--- config.mk ---
export PLATFORM = asap7
export DESIGN_NAME = hdp_spi_slave
export DESIGN_NICKNAME = d
export VERILOG_FILES = /design/src/rtl/hdp_spi_pkg.sv /design/src/rtl/hdp_spi_in_sync.sv /design/src/rtl/hdp_spi_slave.sv
export SDC_FILE = /design/constraint.sdc
export NUM_CORES = 1
export LEC_CHECK = 0
export ABC_AREA = 1
export BUFFER_PORTS_ARGS = -buffer_cell BUFx3_ASAP7_75t_R
export CAP_MARGIN = 20
export CORE_AREA = 1 1 16.8 17
export CORNER = TC
export CTS_CLUSTER_DIAMETER = 15
export CTS_CLUSTER_SIZE = 16
export DETAILED_ROUTE_END_ITERATION = 8
export DIE_AREA = 0 0 17.8 18
export PLACE_DENSITY = 0.84
export SLEW_MARGIN = 25
export SYNTH_ARGS = -nofsm -noshare
export SYNTH_HDL_FRONTEND = slang
export SYNTH_HIERARCHICAL = 1
export SYNTH_MINIMUM_KEEP_SIZE = 0
export SYNTH_SLANG_ARGS = --single-unit
--- constraint.sdc ---
# times in ps, capacitances in fF
create_clock -name i_clock -period 880 [get_ports i_clock]
set_clock_uncertainty 20 [all_clocks]
set_input_delay 132 -clock i_clock [delete_from_list [all_inputs] [get_ports i_clock]]
set_output_delay 132 -clock i_clock [all_outputs]
set_load 0.5 [all_outputs]
--- src/rtl/hdp_spi_pkg.sv ---
// Shared constants and FSM state type for the HDP-1280-2 SPI register-access responder.
package hdp_spi_pkg;

  localparam int SPI_FRAME_BITS = 16;
  localparam int SPI_BYTE_BITS  = 8;
  localparam int SPI_RW_BIT     = 7;
  localparam int SPI_CNT_W      = 5;

  typedef enum logic [1:0] {
    IDLE,
    ADDR,
    DATA,
    DONE
  } spi_state_e;

endpackage

--- src/rtl/hdp_spi_in_sync.sv ---
// Two-flop synchroniser for SCLK/CS/MOSI with rise/fall detection on SCLK and CS.
// MOSI leaves the same pipeline stage as SCLK so sampled bits stay aligned with their edges.
module hdp_spi_in_sync (
  input  logic i_clock,
  input  logic i_reset_n,
  input  logic sclk,
  input  logic cs,
  input  logic mosi,
  output logic cs_sync,
  output logic mosi_sync,
  output logic sclk_rise,
  output logic sclk_fall,
  output logic cs_rise,
  output logic cs_fall
);

  localparam int         LANES    = 3;
  // Lane order {mosi, cs, sclk}; CS idles high so its lane resets to 1.
  localparam logic [2:0] LANE_RST = 3'b010;

  logic [LANES-1:0] raw;
  logic [LANES-1:0] meta_reg;
  logic [LANES-1:0] sync_reg;
  logic             sclk_prev_reg;
  logic             cs_prev_reg;

  assign raw = {mosi, cs, sclk};

  genvar gi;
  generate
    for (gi = 0; gi < LANES; gi++) begin : g_lane
      always_ff @(posedge i_clock or negedge i_reset_n) begin
        if (!i_reset_n) begin
          meta_reg[gi] <= LANE_RST[gi];
          sync_reg[gi] <= LANE_RST[gi];
        end else begin
          meta_reg[gi] <= raw[gi];
          sync_reg[gi] <= meta_reg[gi];
        end
      end
    end
  endgenerate

  always_ff @(posedge i_clock or negedge i_reset_n) begin
    if (!i_reset_n) begin
      sclk_prev_reg <= 1'b0;
      cs_prev_reg   <= 1'b1;
    end else begin
      sclk_prev_reg <= sync_reg[0];
      cs_prev_reg   <= sync_reg[1];
    end
  end

  assign cs_sync   = sync_reg[1];
  assign mosi_sync = sync_reg[2];
  assign sclk_rise =  sync_reg[0] & ~sclk_prev_reg;
  assign sclk_fall = ~sync_reg[0] &  sclk_prev_reg;
  assign cs_rise   =  sync_reg[1] & ~cs_prev_reg;
  assign cs_fall   = ~sync_reg[1] &  cs_prev_reg;

endmodule

--- src/rtl/hdp_spi_slave.sv ---
// SPI mode-0 responder for 16-bit {R/nW, addr[6:0], data[7:0]} frames onto a local register file.
// Define HDP_SPI_SLAVE_ABORT_CNT_EN to build the saturating aborted-frame counter.
module hdp_spi_slave
  import hdp_spi_pkg::*;
#(
  parameter int         NUM_REGS     = 16,
  parameter logic [7:0] IDLE_TX_BYTE = 8'h00
) (
  input  logic                  i_clock,
  input  logic                  i_reset_n,
  input  logic                  i_sclk,
  input  logic                  i_cs,
  input  logic                  i_mosi,
  output logic                  o_miso,
  output logic                  o_miso_oe,
  output logic [NUM_REGS*8-1:0] o_regs,
  output logic                  o_wr_strobe,
  output logic [6:0]            o_wr_addr,
  output logic [7:0]            o_wr_data,
  output logic                  o_rd_strobe,
  output logic                  o_busy,
  output logic [7:0]            o_abort_count
);

  localparam logic [7:0] NUM_REGS_W = 8'(NUM_REGS);

  logic cs_sync, mosi_sync, sclk_rise, sclk_fall, cs_rise, cs_fall;

  hdp_spi_in_sync u_in_sync (
    .i_clock   (i_clock),
    .i_reset_n (i_reset_n),
    .sclk      (i_sclk),
    .cs        (i_cs),
    .mosi      (i_mosi),
    .cs_sync   (cs_sync),
    .mosi_sync (mosi_sync),
    .sclk_rise (sclk_rise),
    .sclk_fall (sclk_fall),
    .cs_rise   (cs_rise),
    .cs_fall   (cs_fall)
  );

  spi_state_e           state_reg, state_next;
  logic [SPI_CNT_W-1:0] bit_cnt_reg;
  logic [6:0]           rx_shift_reg;
  logic [7:0]           tx_shift_reg;
  logic                 rw_reg;
  logic [6:0]           addr_reg;
  logic                 addr_valid_reg;
  logic [7:0]           regs_reg [NUM_REGS];
  logic                 wr_commit_reg;
  logic                 wr_strobe_reg;
  logic                 rd_strobe_reg;
  logic [6:0]           wr_addr_reg;
  logic [7:0]           wr_data_reg;

  logic       start_frame, frame_end, rx_shift_en, tx_shift_en, addr_latch, data_commit;
  logic       wr_en;
  logic [7:0] rx_byte;
  logic [7:0] rd_data;
`ifdef HDP_SPI_SLAVE_ABORT_CNT_EN
  logic       abort;
  logic [7:0] abort_cnt_reg;
`endif

  // Completed byte including the bit arriving on the current rise.
  assign rx_byte = {rx_shift_reg, mosi_sync};

  always_ff @(posedge i_clock or negedge i_reset_n) begin
    if (!i_reset_n) state_reg <= IDLE;
    else            state_reg <= state_next;
  end

  // A CS rise takes priority over any coincident SCLK edge, which is discarded.
  always_comb begin
    state_next  = state_reg;
    start_frame = 1'b0;
    rx_shift_en = 1'b0;
    tx_shift_en = 1'b0;
    addr_latch  = 1'b0;
    data_commit = 1'b0;
`ifdef HDP_SPI_SLAVE_ABORT_CNT_EN
    abort       = 1'b0;
`endif
    case (state_reg)
      IDLE: begin
        if (cs_fall) begin
          start_frame = 1'b1;
          state_next  = ADDR;
        end
      end
      ADDR: begin
        if (cs_rise) begin
`ifdef HDP_SPI_SLAVE_ABORT_CNT_EN
          abort      = 1'b1;
`endif
          state_next = IDLE;
        end else begin
          if (sclk_rise) begin
            rx_shift_en = 1'b1;
            if (bit_cnt_reg == SPI_CNT_W'(SPI_BYTE_BITS - 1)) begin
              addr_latch = 1'b1;
              state_next = DATA;
            end
          end
          if (sclk_fall && bit_cnt_reg != '0) tx_shift_en = 1'b1;
        end
      end
      DATA: begin
        if (cs_rise) begin
`ifdef HDP_SPI_SLAVE_ABORT_CNT_EN
          abort      = 1'b1;
`endif
          state_next = IDLE;
        end else begin
          if (sclk_rise) begin
            rx_shift_en = 1'b1;
            if (bit_cnt_reg == SPI_CNT_W'(SPI_FRAME_BITS - 1)) begin
              data_commit = 1'b1;
              state_next  = DONE;
            end
          end
          // The fall right after bit 8 must keep the freshly loaded read MSB on MISO.
          if (sclk_fall && bit_cnt_reg > SPI_CNT_W'(SPI_BYTE_BITS)) tx_shift_en = 1'b1;
        end
      end
      DONE: begin
        if (cs_rise) state_next = IDLE;
      end
      default: state_next = IDLE;
    endcase
  end

  assign frame_end = (state_reg != IDLE) && (state_next == IDLE);
  assign wr_en     = data_commit & ~rw_reg & addr_valid_reg;

  always_comb begin
    rd_data = 8'h00;
    for (int i = 0; i < NUM_REGS; i++) begin
      if (rx_byte[6:0] == 7'(i)) rd_data = regs_reg[i];
    end
  end

  always_ff @(posedge i_clock or negedge i_reset_n) begin
    if (!i_reset_n) begin
      bit_cnt_reg    <= '0;
      rx_shift_reg   <= '0;
      tx_shift_reg   <= 8'h00;
      rw_reg         <= 1'b0;
      addr_reg       <= '0;
      addr_valid_reg <= 1'b0;
    end else if (start_frame || frame_end) begin
      bit_cnt_reg  <= '0;
      tx_shift_reg <= IDLE_TX_BYTE;
    end else begin
      if (rx_shift_en) begin
        rx_shift_reg <= rx_byte[6:0];
        bit_cnt_reg  <= bit_cnt_reg + SPI_CNT_W'(1);
      end
      if (addr_latch) begin
        rw_reg         <= rx_byte[SPI_RW_BIT];
        addr_reg       <= rx_byte[6:0];
        addr_valid_reg <= {1'b0, rx_byte[6:0]} < NUM_REGS_W;
        tx_shift_reg   <= rx_byte[SPI_RW_BIT] ? rd_data : 8'h00;
      end else if (tx_shift_en) begin
        tx_shift_reg <= {tx_shift_reg[6:0], 1'b0};
      end
    end
  end

  always_ff @(posedge i_clock or negedge i_reset_n) begin
    if (!i_reset_n) begin
      for (int i = 0; i < NUM_REGS; i++) regs_reg[i] <= 8'h00;
      wr_commit_reg <= 1'b0;
      wr_strobe_reg <= 1'b0;
      rd_strobe_reg <= 1'b0;
      wr_addr_reg   <= '0;
      wr_data_reg   <= 8'h00;
    end else begin
      for (int i = 0; i < NUM_REGS; i++) begin
        if (wr_en && addr_reg == 7'(i)) regs_reg[i] <= rx_byte;
      end
      if (wr_en) begin
        wr_addr_reg <= addr_reg;
        wr_data_reg <= rx_byte;
      end
      // Strobe trails the register update by one cycle.
      wr_commit_reg <= wr_en;
      wr_strobe_reg <= wr_commit_reg;
      rd_strobe_reg <= addr_latch & rx_byte[SPI_RW_BIT];
    end
  end

`ifdef HDP_SPI_SLAVE_ABORT_CNT_EN
  always_ff @(posedge i_clock or negedge i_reset_n) begin
    if (!i_reset_n)                          abort_cnt_reg <= 8'h00;
    else if (abort && abort_cnt_reg != 8'hFF) abort_cnt_reg <= abort_cnt_reg + 8'd1;
  end
  assign o_abort_count = abort_cnt_reg;
`else
  assign o_abort_count = 8'h00;
`endif

  genvar gi;
  generate
    for (gi = 0; gi < NUM_REGS; gi++) begin : g_regs_out
      assign o_regs[gi*8 +: 8] = regs_reg[gi];
    end
  endgenerate

  assign o_miso_oe   = ~cs_sync;
  assign o_miso      = o_miso_oe & tx_shift_reg[7];
  assign o_wr_strobe = wr_strobe_reg;
  assign o_wr_addr   = wr_addr_reg;
  assign o_wr_data   = wr_data_reg;
  assign o_rd_strobe = rd_strobe_reg;
  assign o_busy      = (state_reg != IDLE);

endmodule

==> results_dict.tcl, run 1 <==
set metrics [dict create \
    status "finished, final reports clean" \
    rr_worst_depth 12 \
    tritoncts "done" \
    firstDrtPassIters 4 \
    yosys.area.top_type "DFFASRHQNx1" \
    vias_per_cell 6.980 \
    hold_path_class "input port to register" \
    port_buffers 152 \
    antenna_cells 0 \
    max_freq_mhz 1955 \
    p_leak_nw 142.3 \
    areaGrowthSynthToFinish_pct 16.99 \
    cp_max_fo 22 \
    die-width_um 17.80 \
    slew_violations 0 \
    required_ps 937 \
    path_clk_slew_ps 18 \
    fin_crit_ps 511.6 \
    critical_path_class "register to register" \
    setup_tns_ps 0 \
    grt_pass1_vias 9316 \
    drt-total-wl_um 3324 \
    die-area_um2 320.4 \
    grt_setup_unrepaired "no" \
    drc 0 \
    die_h_um 18 \
    pin_count 161 \
    post-route-period-util_pct 58.13 \
    synthCells 1068 \
    initial_utilization_pct 59.68 \
    hp-start "i_cs" \
    ctsResizeCount 0 \
    async_reset_ff_share_pct 100.0 \
    num_rows 58 \
    dpl.hpwl_um 2413 \
    yosysWarningCount 33 \
    cts-root-buf "BUFx4" \
    netlist_top_cells_count "NOR2x1 (194), DFFASRHQNx1 (185), INVx1 (183)" \
    wl_m2_um 1091 \
    min_to "u_in_sync/meta_reg[1]$_DFF_PN1_" \
    gp_congestion 0.6234 \
    wl_m4_um 498 \
    ys_ff_latch 185 \
    cts_sinks 185 \
    rrSetupSlack_ps 368 \
    hold_violations 0 \
    yosysSeqAreaShare_pct 47.59 \
    grt_pass1_wl_um 5045 \
    dp_worst_setup_slack_ps 375.8 \
    powerDensity_nw_per_um2 2688 \
    clockBufferDepth 2 \
    synthSimpleGateAreaFrac_pct 26.06 \
    synth_flop_cell "DFFASRHQNx1" \
    synth_compound_area_share_pct 15.94 \
    setup_viol 0 \
    yosys-top-cells-area "DFFASRHQNx1 (48%), NOR2x1 (12%), AO21x1 (10%)" \
    post-cts-setup-buffers 0 \
    synth-xor-area-share_pct 0.1088 \
    routedWlPerCell_um 2.223 \
    drive_above_1_share_pct 18.49 \
    arrival_ps 568 \
    layout_setup_ws_ps 368.4 \
    end_kind "register" \
    syn_avg_cell_area_um2 0.1380 \
    vias 10440 \
    initialDrtViolationCount 330 \
    synth_comb_area_leader "simple AND/OR/NAND/NOR gates" \
    synth_top_area_share_pct 47.59 \
    synthAdderAreaFrac_pct 0 \
    drtAntennaViolNets 0 \
    cts_buffers 17 \
    largest_reg_flops 128 \
    synth.most_common_cell "NOR2x1" \
    peakVddDrop_uv 1548 \
    hold_depth 1 \
    dr_wl_m3_um 1658 \
    worstSetupStartpointType "register" \
    core-area_um2 246.9 \
    reg2reg_from "u_in_sync/mosi_sync$_DFF_PN0_" \
    final_nets 1373 \
    r2r_end "tx_shift_reg[6]$_DFFE_PN0P_" \
    grt-ovfl-total 0 \
    insertion_delay_ps 88 \
    timing_worst_slew_pin_value_ps 216.8 \
    hold_buffers 0 \
    grt.total_usage_pct 12.46 \
    yosysUniqueCellTypes 36 \
    htreeDepth 4 \
    maxCapViolCount 0 \
    relSlewSlack_pct 32.24 \
    synth_area_um2 147.4 \
    grt_max_degree 116 \
]
## worst max-delay path, cell delays in order (launching register included)
cell         delay, ps
DFFASRHQNx1         56
INVx1               88
NOR2x1              87
NAND3x1             83
NOR2x1              30
NOR3x1              20
AOI21x1             15
NOR3x1              18
NAND3x1             17
NOR3x1              16
OAI21x1             12
AOI21x1             15
OAI21x1             11
## area by class of cell
class	instances	area, µm²
timing repair buffer	157	14.29
clock inverter	11	1.939
sequential	185	70.13
tap	116	3.383
multi-input combinational	623	62.05
clock buffer	19	3.616
fill	1247	74.52
tie	193	8.442
inverter	191	8.558
## cell families after synthesis
logic type,Yosys count
buf+inv,257
compound gates,240
xor+xnor,1
other cells,3
flops,185
simple gates,382
## worst max path at each step
stage | end | depth (start not counted) | startpoint
after global placement | tx_shift_reg[0]$_DFFE_PN0P_ | 12 | rx_shift_reg[5]$_DFFE_PN0P_
after CTS | tx_shift_reg[0]$_DFFE_PN0P_ | 11 | rx_shift_reg[5]$_DFFE_PN0P_
after detailed placement | tx_shift_reg[0]$_DFFE_PN0P_ | 11 | rx_shift_reg[5]$_DFFE_PN0P_
after global routing | tx_shift_reg[6]$_DFFE_PN0P_ | 12 | u_in_sync/mosi_sync$_DFF_PN0_
after floorplan | o_regs[45]$_DFFE_PN0P_ | 12 | u_in_sync/cs_prev_reg$_DFF_PN1_
final | tx_shift_reg[6]$_DFFE_PN0P_ | 12 | u_in_sync/mosi_sync$_DFF_PN0_
## placed cells by master, fill, tap and decap left out, types with 2 or more instances in the layout
master        count
CKINVDCx5p33      2
OR4x1            10
NOR3x1           21
BUFx3           152
TIEHIx1         185
INVx2             5
AO21x2           10
AND4x1            2
OR3x1             2
INVx4             5
AND2x2           12
AO221x1           2
AOI21x1          25
AO21x1          168
AND3x1           51
OR2x2             3
NAND3x1          24
CKINVDCx6p67      2
INVx3             3
OA21x2           11
AOI221x1          7
AND2x4            4
OAI21x1          16
BUFx6f            3
DFFASRHQNx1     185
AND5x2            2
NOR2x1          194
INVx1           183
BUFx10           16
INVx5             2
TIELOx1           8
NAND2x1          40
NOR2x2           13
## power breakdown
group	total (mW)	internal [mW]	switching (mW)
combinational	0.122	0.0290	0.0930
sequential	0.151	0.145	0.00630
clock	0.190	0.0918	0.0984
total	0.463	0.266	0.198
## metal layers
| metal | track usage [%] | share of wire [%] | vias up |
|---|---|---|---|
| M7 | 0 | 0 | - |
| M6 | 0 | 0 | 0 |
| M5 | 2.501 | 2.3 | 0 |
| M4 | 3.638 | 15 | 105 |
| M3 | 24.96 | 50 | 923 |
| M2 | 30.29 | 33 | 5654 |
| M1 | - | - | 3753 |
## through the flow
step | std cells | utilization [%] | instance area (µm²) | hold WS, ps | power [mW]
CTS | 1494 | 69.64 | 172.0 | 22.95 | 0.4604
global route | 1495 | 69.82 | 172.4 | 18.85 | 0.4759
global placement | 1462 | 67.28 | 166.1 | 26.80 | 0.2664
finish | 1495 | 69.82 | 172.4 | 23.57 | 0.4634
floorplan | 1258 | - | 155.7 | 26.63 | 0.2584
detailed placement | 1464 | 67.39 | 166.4 | 27.01 | 0.2745
No activity file was read; power rests on OpenSTA's default activity.
==> run 2: changes to the inputs <==
--- a/config.mk
+++ b/config.mk
@@ -8,13 +8,13 @@
 export ABC_AREA = 1
 export BUFFER_PORTS_ARGS = -buffer_cell BUFx3_ASAP7_75t_R
 export CAP_MARGIN = 20
-export CORE_AREA = 1 1 16.8 17
+export CORE_AREA = 1 1 17.1 17.3
 export CORNER = TC
 export CTS_CLUSTER_DIAMETER = 15
 export CTS_CLUSTER_SIZE = 16
 export DETAILED_ROUTE_END_ITERATION = 8
-export DIE_AREA = 0 0 17.8 18
-export PLACE_DENSITY = 0.84
+export DIE_AREA = 0 0 18.1 18.3
+export PLACE_DENSITY = 0.82
 export SLEW_MARGIN = 25
 export SYNTH_ARGS = -nofsm -noshare
 export SYNTH_HDL_FRONTEND = slang
==> constraint.sdc (replaced) <==
# times in ps, capacitances in fF
create_clock -name i_clock -period 490 [get_ports i_clock]
set_clock_uncertainty 20 [all_clocks]
set_input_delay 73.5 -clock i_clock [delete_from_list [all_inputs] [get_ports i_clock]]
set_output_delay 73.5 -clock i_clock [all_outputs]
set_load 0.5 [all_outputs]
==> run 2 against run 1 <==
Global-route usage down 0.29 points. Cell area up 0.88%. Combinational power up 80%. Fmax up 16%. Total power up 82%. Sequential share of layout area down 0.35 points. Final cell count up 1.8%. Sequential power up 79%. Highest routed layer unchanged. Sequential cell count unchanged. Hold slack worse by 12 ps. Clock power up 85%. Routed wire length down 0.18%.
==> results_dict.tcl, run 2 (same netlist as run 1, synthesis figures left out) <==
set metrics [dict create \
    wl_m2_um 1089 \
    fin_cells 1522 \
    end_kind "register" \
    power.switching_mw 0.3561 \
    rrSetupSlack_ps 47 \
    gp_congestion 0.6208 \
    power_frac_clock_pct 41.7 \
    hold_path_class "input port to asynchronous set/reset pin" \
    status "finished, final reports clean" \
    hold_violations 0 \
    drt-total-wl_um 3318 \
    worstSetupStartpointType "register" \
    drc 0 \
    firstDrtPassIters 4 \
    reg2reg_from "u_in_sync/cs_prev_reg$_DFF_PN1_" \
    routedWlPerCell_um 2.180 \
    cp_slowest_stage_delay_ps 82 \
    grt_max_degree 80 \
    crit_path_cell_trace "INVx2 > NOR2x1 > INVx2 > AND2x4 > AND5x2 > AND2x4 > NAND2x2 > NOR2x2 > AND3x1 > NOR2x1 > AO21x1" \
    final_cell_mix "NOR2x1 (194), DFFASRHQNx1 (185), TIEHIx1 (185)" \
    vias_per_cell 6.836 \
    pin_count 161 \
    post-cts-setup-buffers 0 \
    maxCapViolCount 0 \
    grt.total_usage_pct 12.17 \
    antenna_cells 0 \
    powerDensity_nw_per_um2 4844 \
    timing_worst_slew_pin_value_ps 218.2 \
    startpoint "u_in_sync/cs_prev_reg$_DFF_PN1_" \
    layout_setup_ws_ps 47.22 \
    die-width_um 18.10 \
    tritoncts "done" \
    drtAntennaViolNets 0 \
    design_area_um2 173.9 \
    placed_area_um2 167.6 \
    dp_worst_setup_slack_ps 55.00 \
    die-area_um2 331.2 \
    drive_above_1_share_pct 19.83 \
    peakVddDrop_uv 3204 \
    p_sw_share_pct 42.27 \
    initial_utilization_pct 56.72 \
    cts-root-buf "BUFx4" \
    core-area_um2 259.8 \
    num_rows 60 \
    post-route-period-util_pct 90.36 \
    clockBufferDepth 2 \
    largest_reg_flops 128 \
    power.internal_mw 0.4863 \
    dpl.hpwl_um 2421 \
    p_leak_nw 144.6 \
    grt-ovfl-total 0 \
    r2r_end "o_regs[21]$_DFFE_PN0P_" \
    cp_top_family "simple AND/OR/NAND/NOR gates" \
    cts_sinks 185 \
    insertion_delay_ps 89 \
    finalPower_mw 0.8425 \
    port_buffers 152 \
    slowest_stage "AND3x1" \
    grt_pass1_wl_um 5142 \
    seqPwrFrac_pct 32.2 \
    final_util_pct 66.94 \
    cp_max_fo 16 \
    endpoint "o_regs[21]$_DFFE_PN0P_" \
    wl_m4_um 458 \
    path_clk_slew_ps 17 \
    vias 10400 \
    htreeDepth 4 \
    relSlewSlack_pct 31.82 \
    fin_crit_ps 442.8 \
    required_ps 548 \
    critical_path_depth 11 \
    layout_commonest_cell "NOR2x1" \
    p_comb_share_pct 26.1 \
    die_h_um 18.30 \
    dr_wl_m3_um 1688 \
    critical_path_class "register to register" \
    setup_viol 0 \
    setup_tns_ps 0 \
    placed_cells 1480 \
    hold_slack_ps 11.81 \
    grt_setup_unrepaired "no" \
    final_nets 1395 \
    max_freq_mhz 2258 \
    slew_violations 0 \
    rr_worst_depth 11 \
    path_buf_inv 2 \
    cts_buffers 17 \
    areaGrowthSynthToFinish_pct 18.02 \
    grt_pass1_vias 9575 \
    arrival_ps 501 \
    initialDrtViolationCount 277 \
]
[run 2: power groups by stage]
stage	Sequential [mW]	Combinational, mW	Clock (mW)
5_1_grt	0.272	0.230	0.364
4_1_cts	0.271	0.219	0.351
2_1_floorplan	0.275	0.189	0
3_5_place_dp	0.278	0.217	0
3_3_place_gp	0.278	0.215	0
6_report	0.271	0.220	0.351
[run 2: layout make-up]
cell class | count | area, µm²
Inverter | 191 | 8.558
Fill cell | 1349 | 85.89
Clock inverter | 11 | 1.691
Tie cell | 193 | 8.442
Multi-Input combinational cell | 623 | 62.05
Timing Repair Buffer | 179 | 15.70
Clock buffer | 20 | 3.849
Tap cell | 120 | 3.499
Sequential cell | 185 | 70.13
[run 2: what timing repair did]
item / CTS / global route
endpoints found under the hold margin: 44 / 9
resized for setup: 0 / 0
hold buffers: 10 / 1
[run 2: how the worst min path moves through the flow]
stage / from / end / slack, ps / cells past startpoint
final: i_reset_n / o_wr_data[7]$_DFFE_PN0P_ / 12 / 3
after global routing: i_sclk / u_in_sync/meta_reg[0]$_DFF_PN0_ / 13 / 4
after CTS: i_reset_n / o_wr_data[7]$_DFFE_PN0P_ / 9 / 2
after detailed placement: u_in_sync/meta_reg[1]$_DFF_PN1_ / u_in_sync/cs_sync$_DFF_PN1_ / 29 / 1
after global placement: u_in_sync/meta_reg[1]$_DFF_PN1_ / u_in_sync/cs_sync$_DFF_PN1_ / 27 / 1
after floorplan: wr_commit_reg$_DFF_PN0_ / o_wr_strobe$_DFF_PN0_ / 27 / 1
[run 2: tightest hold or removal path: stages]
cell,delay (ps)
BUFx2,13
BUFx2,16
BUFx5,47
[run 2: routing by layer]
| metal | vias to the layer above | share of wire (%) | global-route usage [%] |
|---|---|---|---|
| M6 | 0 | 0 | 0 |
| M5 | 0 | 2.4 | 2.589 |
| M7 | - | 0 | 0 |
| M2 | 5661 | 33 | 28.80 |
| M1 | 3798 | - | - |
| M3 | 835 | 51 | 25.14 |
| M4 | 110 | 14 | 3.159 |
==> run 3: changes to the inputs <==
--- a/config.mk
+++ b/config.mk
@@ -5,16 +5,15 @@
 export SDC_FILE = /design/constraint.sdc
 export NUM_CORES = 1
 export LEC_CHECK = 0
-export ABC_AREA = 1
 export BUFFER_PORTS_ARGS = -buffer_cell BUFx3_ASAP7_75t_R
 export CAP_MARGIN = 20
-export CORE_AREA = 1 1 17.1 17.3
+export CORE_AREA = 1 1 19 19.2
 export CORNER = TC
 export CTS_CLUSTER_DIAMETER = 15
 export CTS_CLUSTER_SIZE = 16
 export DETAILED_ROUTE_END_ITERATION = 8
-export DIE_AREA = 0 0 18.1 18.3
-export PLACE_DENSITY = 0.82
+export DIE_AREA = 0 0 20 20.2
+export PLACE_DENSITY = 0.67
 export SLEW_MARGIN = 25
 export SYNTH_ARGS = -nofsm -noshare
 export SYNTH_HDL_FRONTEND = slang
==> run 3 against run 2 <==
Routed wire length is 7.6% higher. Sequential power is 5% higher. Die area is 22% higher. Largest power group unchanged. Register-to-register slack hardly changed. Final cell count is 0.13% lower. Clock-buffer cell count is 1 lower. Total power is 2.5% lower. Sequential share of layout area is 0.31 points higher. Global-route usage is 1.5 points lower. Combinational power is 15% lower. Critical path depth is 2 lower. Hold slack worse by 2.0 ps.
==> results_dict.tcl, run 3 <==
set metrics [dict create \
    status "finished, final reports clean" \
    clockBufferDepth 2 \
    design_area_um2 172.6 \
    yosys-top-cells-area "DFFASRHQNx1 (49%), OA21x2 (11%), NAND2x1 (8.1%)" \
    firstDrtPassIters 4 \
    cp_max_fo 12 \
    async_reset_ff_share_pct 100.0 \
    peakVddDrop_uv 2679 \
    port_buffers 152 \
    rr_worst_depth 9 \
    p_leak_nw 152.8 \
    cts-root-buf "BUFx4" \
    synth_area_um2 143.8 \
    multi_input_area_um2 60.16 \
    vias_per_cell 7.116 \
    routedWlPerCell_um 2.349 \
    relSlewSlack_pct 42.09 \
    placed_cells 1478 \
    grt_pass1_vias 9647 \
    timing_worst_slew_pin_value_ps 185.3 \
    drtAntennaViolNets 0 \
    post-cts-setup-buffers 0 \
    grt_max_degree 94 \
    largest_reg_flops 128 \
    regArea_um2 70.13 \
    synth.most_common_cell "DFFASRHQNx1" \
    core-area_um2 324.3 \
    die-area_um2 404.0 \
    die-width_um 20 \
    ys_ff_latch 185 \
    grt.total_usage_pct 10.69 \
    dpl.hpwl_um 2598 \
    fin_crit_ps 442.7 \
    yosysWarningCount 33 \
    syn_avg_cell_area_um2 0.1375 \
    critical_path_class "register to register" \
    yosysSeqAreaShare_pct 48.77 \
    arrival_ps 486 \
    yosys.area.top_type "DFFASRHQNx1" \
    pin_count 161 \
    areaGrowthSynthToFinish_pct 20.03 \
    reg2reg_from "u_in_sync/sync_reg[0]$_DFF_PN0_" \
    final_util_pct 53.22 \
    hold_path_class "input port to asynchronous set/reset pin" \
    insertion_delay_ps 88 \
    antenna_cells 0 \
    final_nets 1380 \
    yosysUniqueCellTypes 34 \
    max_freq_mhz 2259 \
    final_cell_mix "DFFASRHQNx1 (185), TIEHIx1 (185), INVx1 (181)" \
    die_h_um 20.20 \
    cts_sinks 185 \
    wl_m4_um 390 \
    wl_m2_um 1335 \
    tritoncts "done" \
    cts_buffers 17 \
    worstSetupStartpointType "register" \
    synthCells 1046 \
    cp_slowest_stage_delay_ps 71 \
    powerDensity_nw_per_um2 4758 \
    initialDrtViolationCount 331 \
    setup_viol 0 \
    htreeDepth 4 \
    dr_wl_m3_um 1748 \
    initial_utilization_pct 44.34 \
    fin_cells 1520 \
    fillers 1819 \
    hold_violations 0 \
    hold_slack_ps 9.842 \
    path_clk_slew_ps 21 \
    synth_flop_cell "DFFASRHQNx1" \
    required_ps 533 \
    grt_setup_unrepaired "no" \
    r2r_end "o_regs[116]$_DFFE_PN0P_" \
    gp_congestion 0.6002 \
    post-route-period-util_pct 90.35 \
    grt_pass1_wl_um 5393 \
    crit_path_cell_trace "INVx4 > AND2x4 > INVx1 > OR4x1 > OR5x1 > OR4x2 > OR3x1 > AND2x2 > AOI21x1" \
    slowest_stage "OR3x1" \
    netlist_top_cells_count "DFFASRHQNx1 (185), INVx1 (182), OA21x2 (153)" \
    ctsResizeCount 0 \
    maxCapViolCount 0 \
    drt-total-wl_um 3571 \
    drc 0 \
    placed_area_um2 166.5 \
    grt-ovfl-total 0 \
    setup_tns_ps 0 \
    synth_top_area_share_pct 48.77 \
    slew_violations 0 \
    vias 10820 \
    rrSetupSlack_ps 47 \
    drive_above_1_share_pct 33.77 \
    num_rows 67 \
    end_kind "register" \
]
==> run 3: final cells by class <==
type / count / share of cell area [%]
flip-flops and latches: 185 / 40.63
multi-input cells: 606 / 34.85
inverters: 185 / 4.764
clock buffers: 19 / 2.171
well taps: 134 / 2.264
repair buffers: 187 / 9.562
tie cells: 193 / 4.891
clock inverters: 11 / 0.8700
==> run 3: metal layers <==
| metal | vias up | global-route usage, % | share of wire [%] |
|---|---|---|---|
| M1 | 3871 | - | - |
| M2 | 6044 | 25.68 | 37 |
| M3 | 786 | 21.57 | 49 |
| M4 | 116 | 2.543 | 11 |
| M5 | 0 | 2.499 | 2.7 |
| M6 | 0 | 0 | 0 |
| M7 | - | 0 | 0 |
==> run 3: how the worst max path moves through the flow <==
| stage | end | start | slack (ps) | depth (start not counted) |
|---|---|---|---|---|
| 2_1_floorplan | o_regs[111]$_DFFE_PN0P_ | u_in_sync/sync_reg[0]$_DFF_PN0_ | 92 | 10 |
| 3_3_place_gp | o_regs[117]$_DFFE_PN0P_ | u_in_sync/sync_reg[0]$_DFF_PN0_ | 55 | 9 |
| 3_5_place_dp | o_regs[117]$_DFFE_PN0P_ | u_in_sync/sync_reg[0]$_DFF_PN0_ | 51 | 9 |
| 4_1_cts | o_regs[116]$_DFFE_PN0P_ | u_in_sync/sync_reg[0]$_DFF_PN0_ | 50 | 9 |
| 5_1_grt | o_regs[116]$_DFFE_PN0P_ | u_in_sync/sync_reg[0]$_DFF_PN0_ | 36 | 9 |
| 6_report | o_regs[116]$_DFFE_PN0P_ | u_in_sync/sync_reg[0]$_DFF_PN0_ | 47 | 9 |
==> run 3: report_power, final <==
part           internal (mW)  leakage [nW]  switching (mW)
sequential             0.268          26.6          0.0170
combinational         0.0505           119           0.137
clock                  0.171          6.91           0.177
==> run 3: through the flow <==
stage	power, mW	setup WS [ps]
4_1_cts	0.8217	49.95
3_5_place_dp	0.4767	51.11
5_1_grt	0.8436	35.65
3_3_place_gp	0.4766	54.89
6_report	0.8212	47.31
2_1_floorplan	0.4368	91.77
==> run 3: worst max-delay path, delay by kind of cell (launching register included) <==
kind            cells  cell delay [ps]
simple gates        6              294
compound gates      1               12
buf+inv             2               22
flops               1               68
==> run 3: logic make-up after synthesis <==
group | synth area share [%]
and+or+nand+nor | 15.90
AOI/OAI and AO/OA | 25.71
DFF | 48.77
xor gates and xnor gates | 0.2231
buffers and inverters | 9.308
other | 0.09125
==> run 3: repair_timing <==
item                                    4_1_cts  5_1_grt
endpoints found under the setup margin        0        0
hold buffers                                 12        0
hold endpoints to repair                     60        0
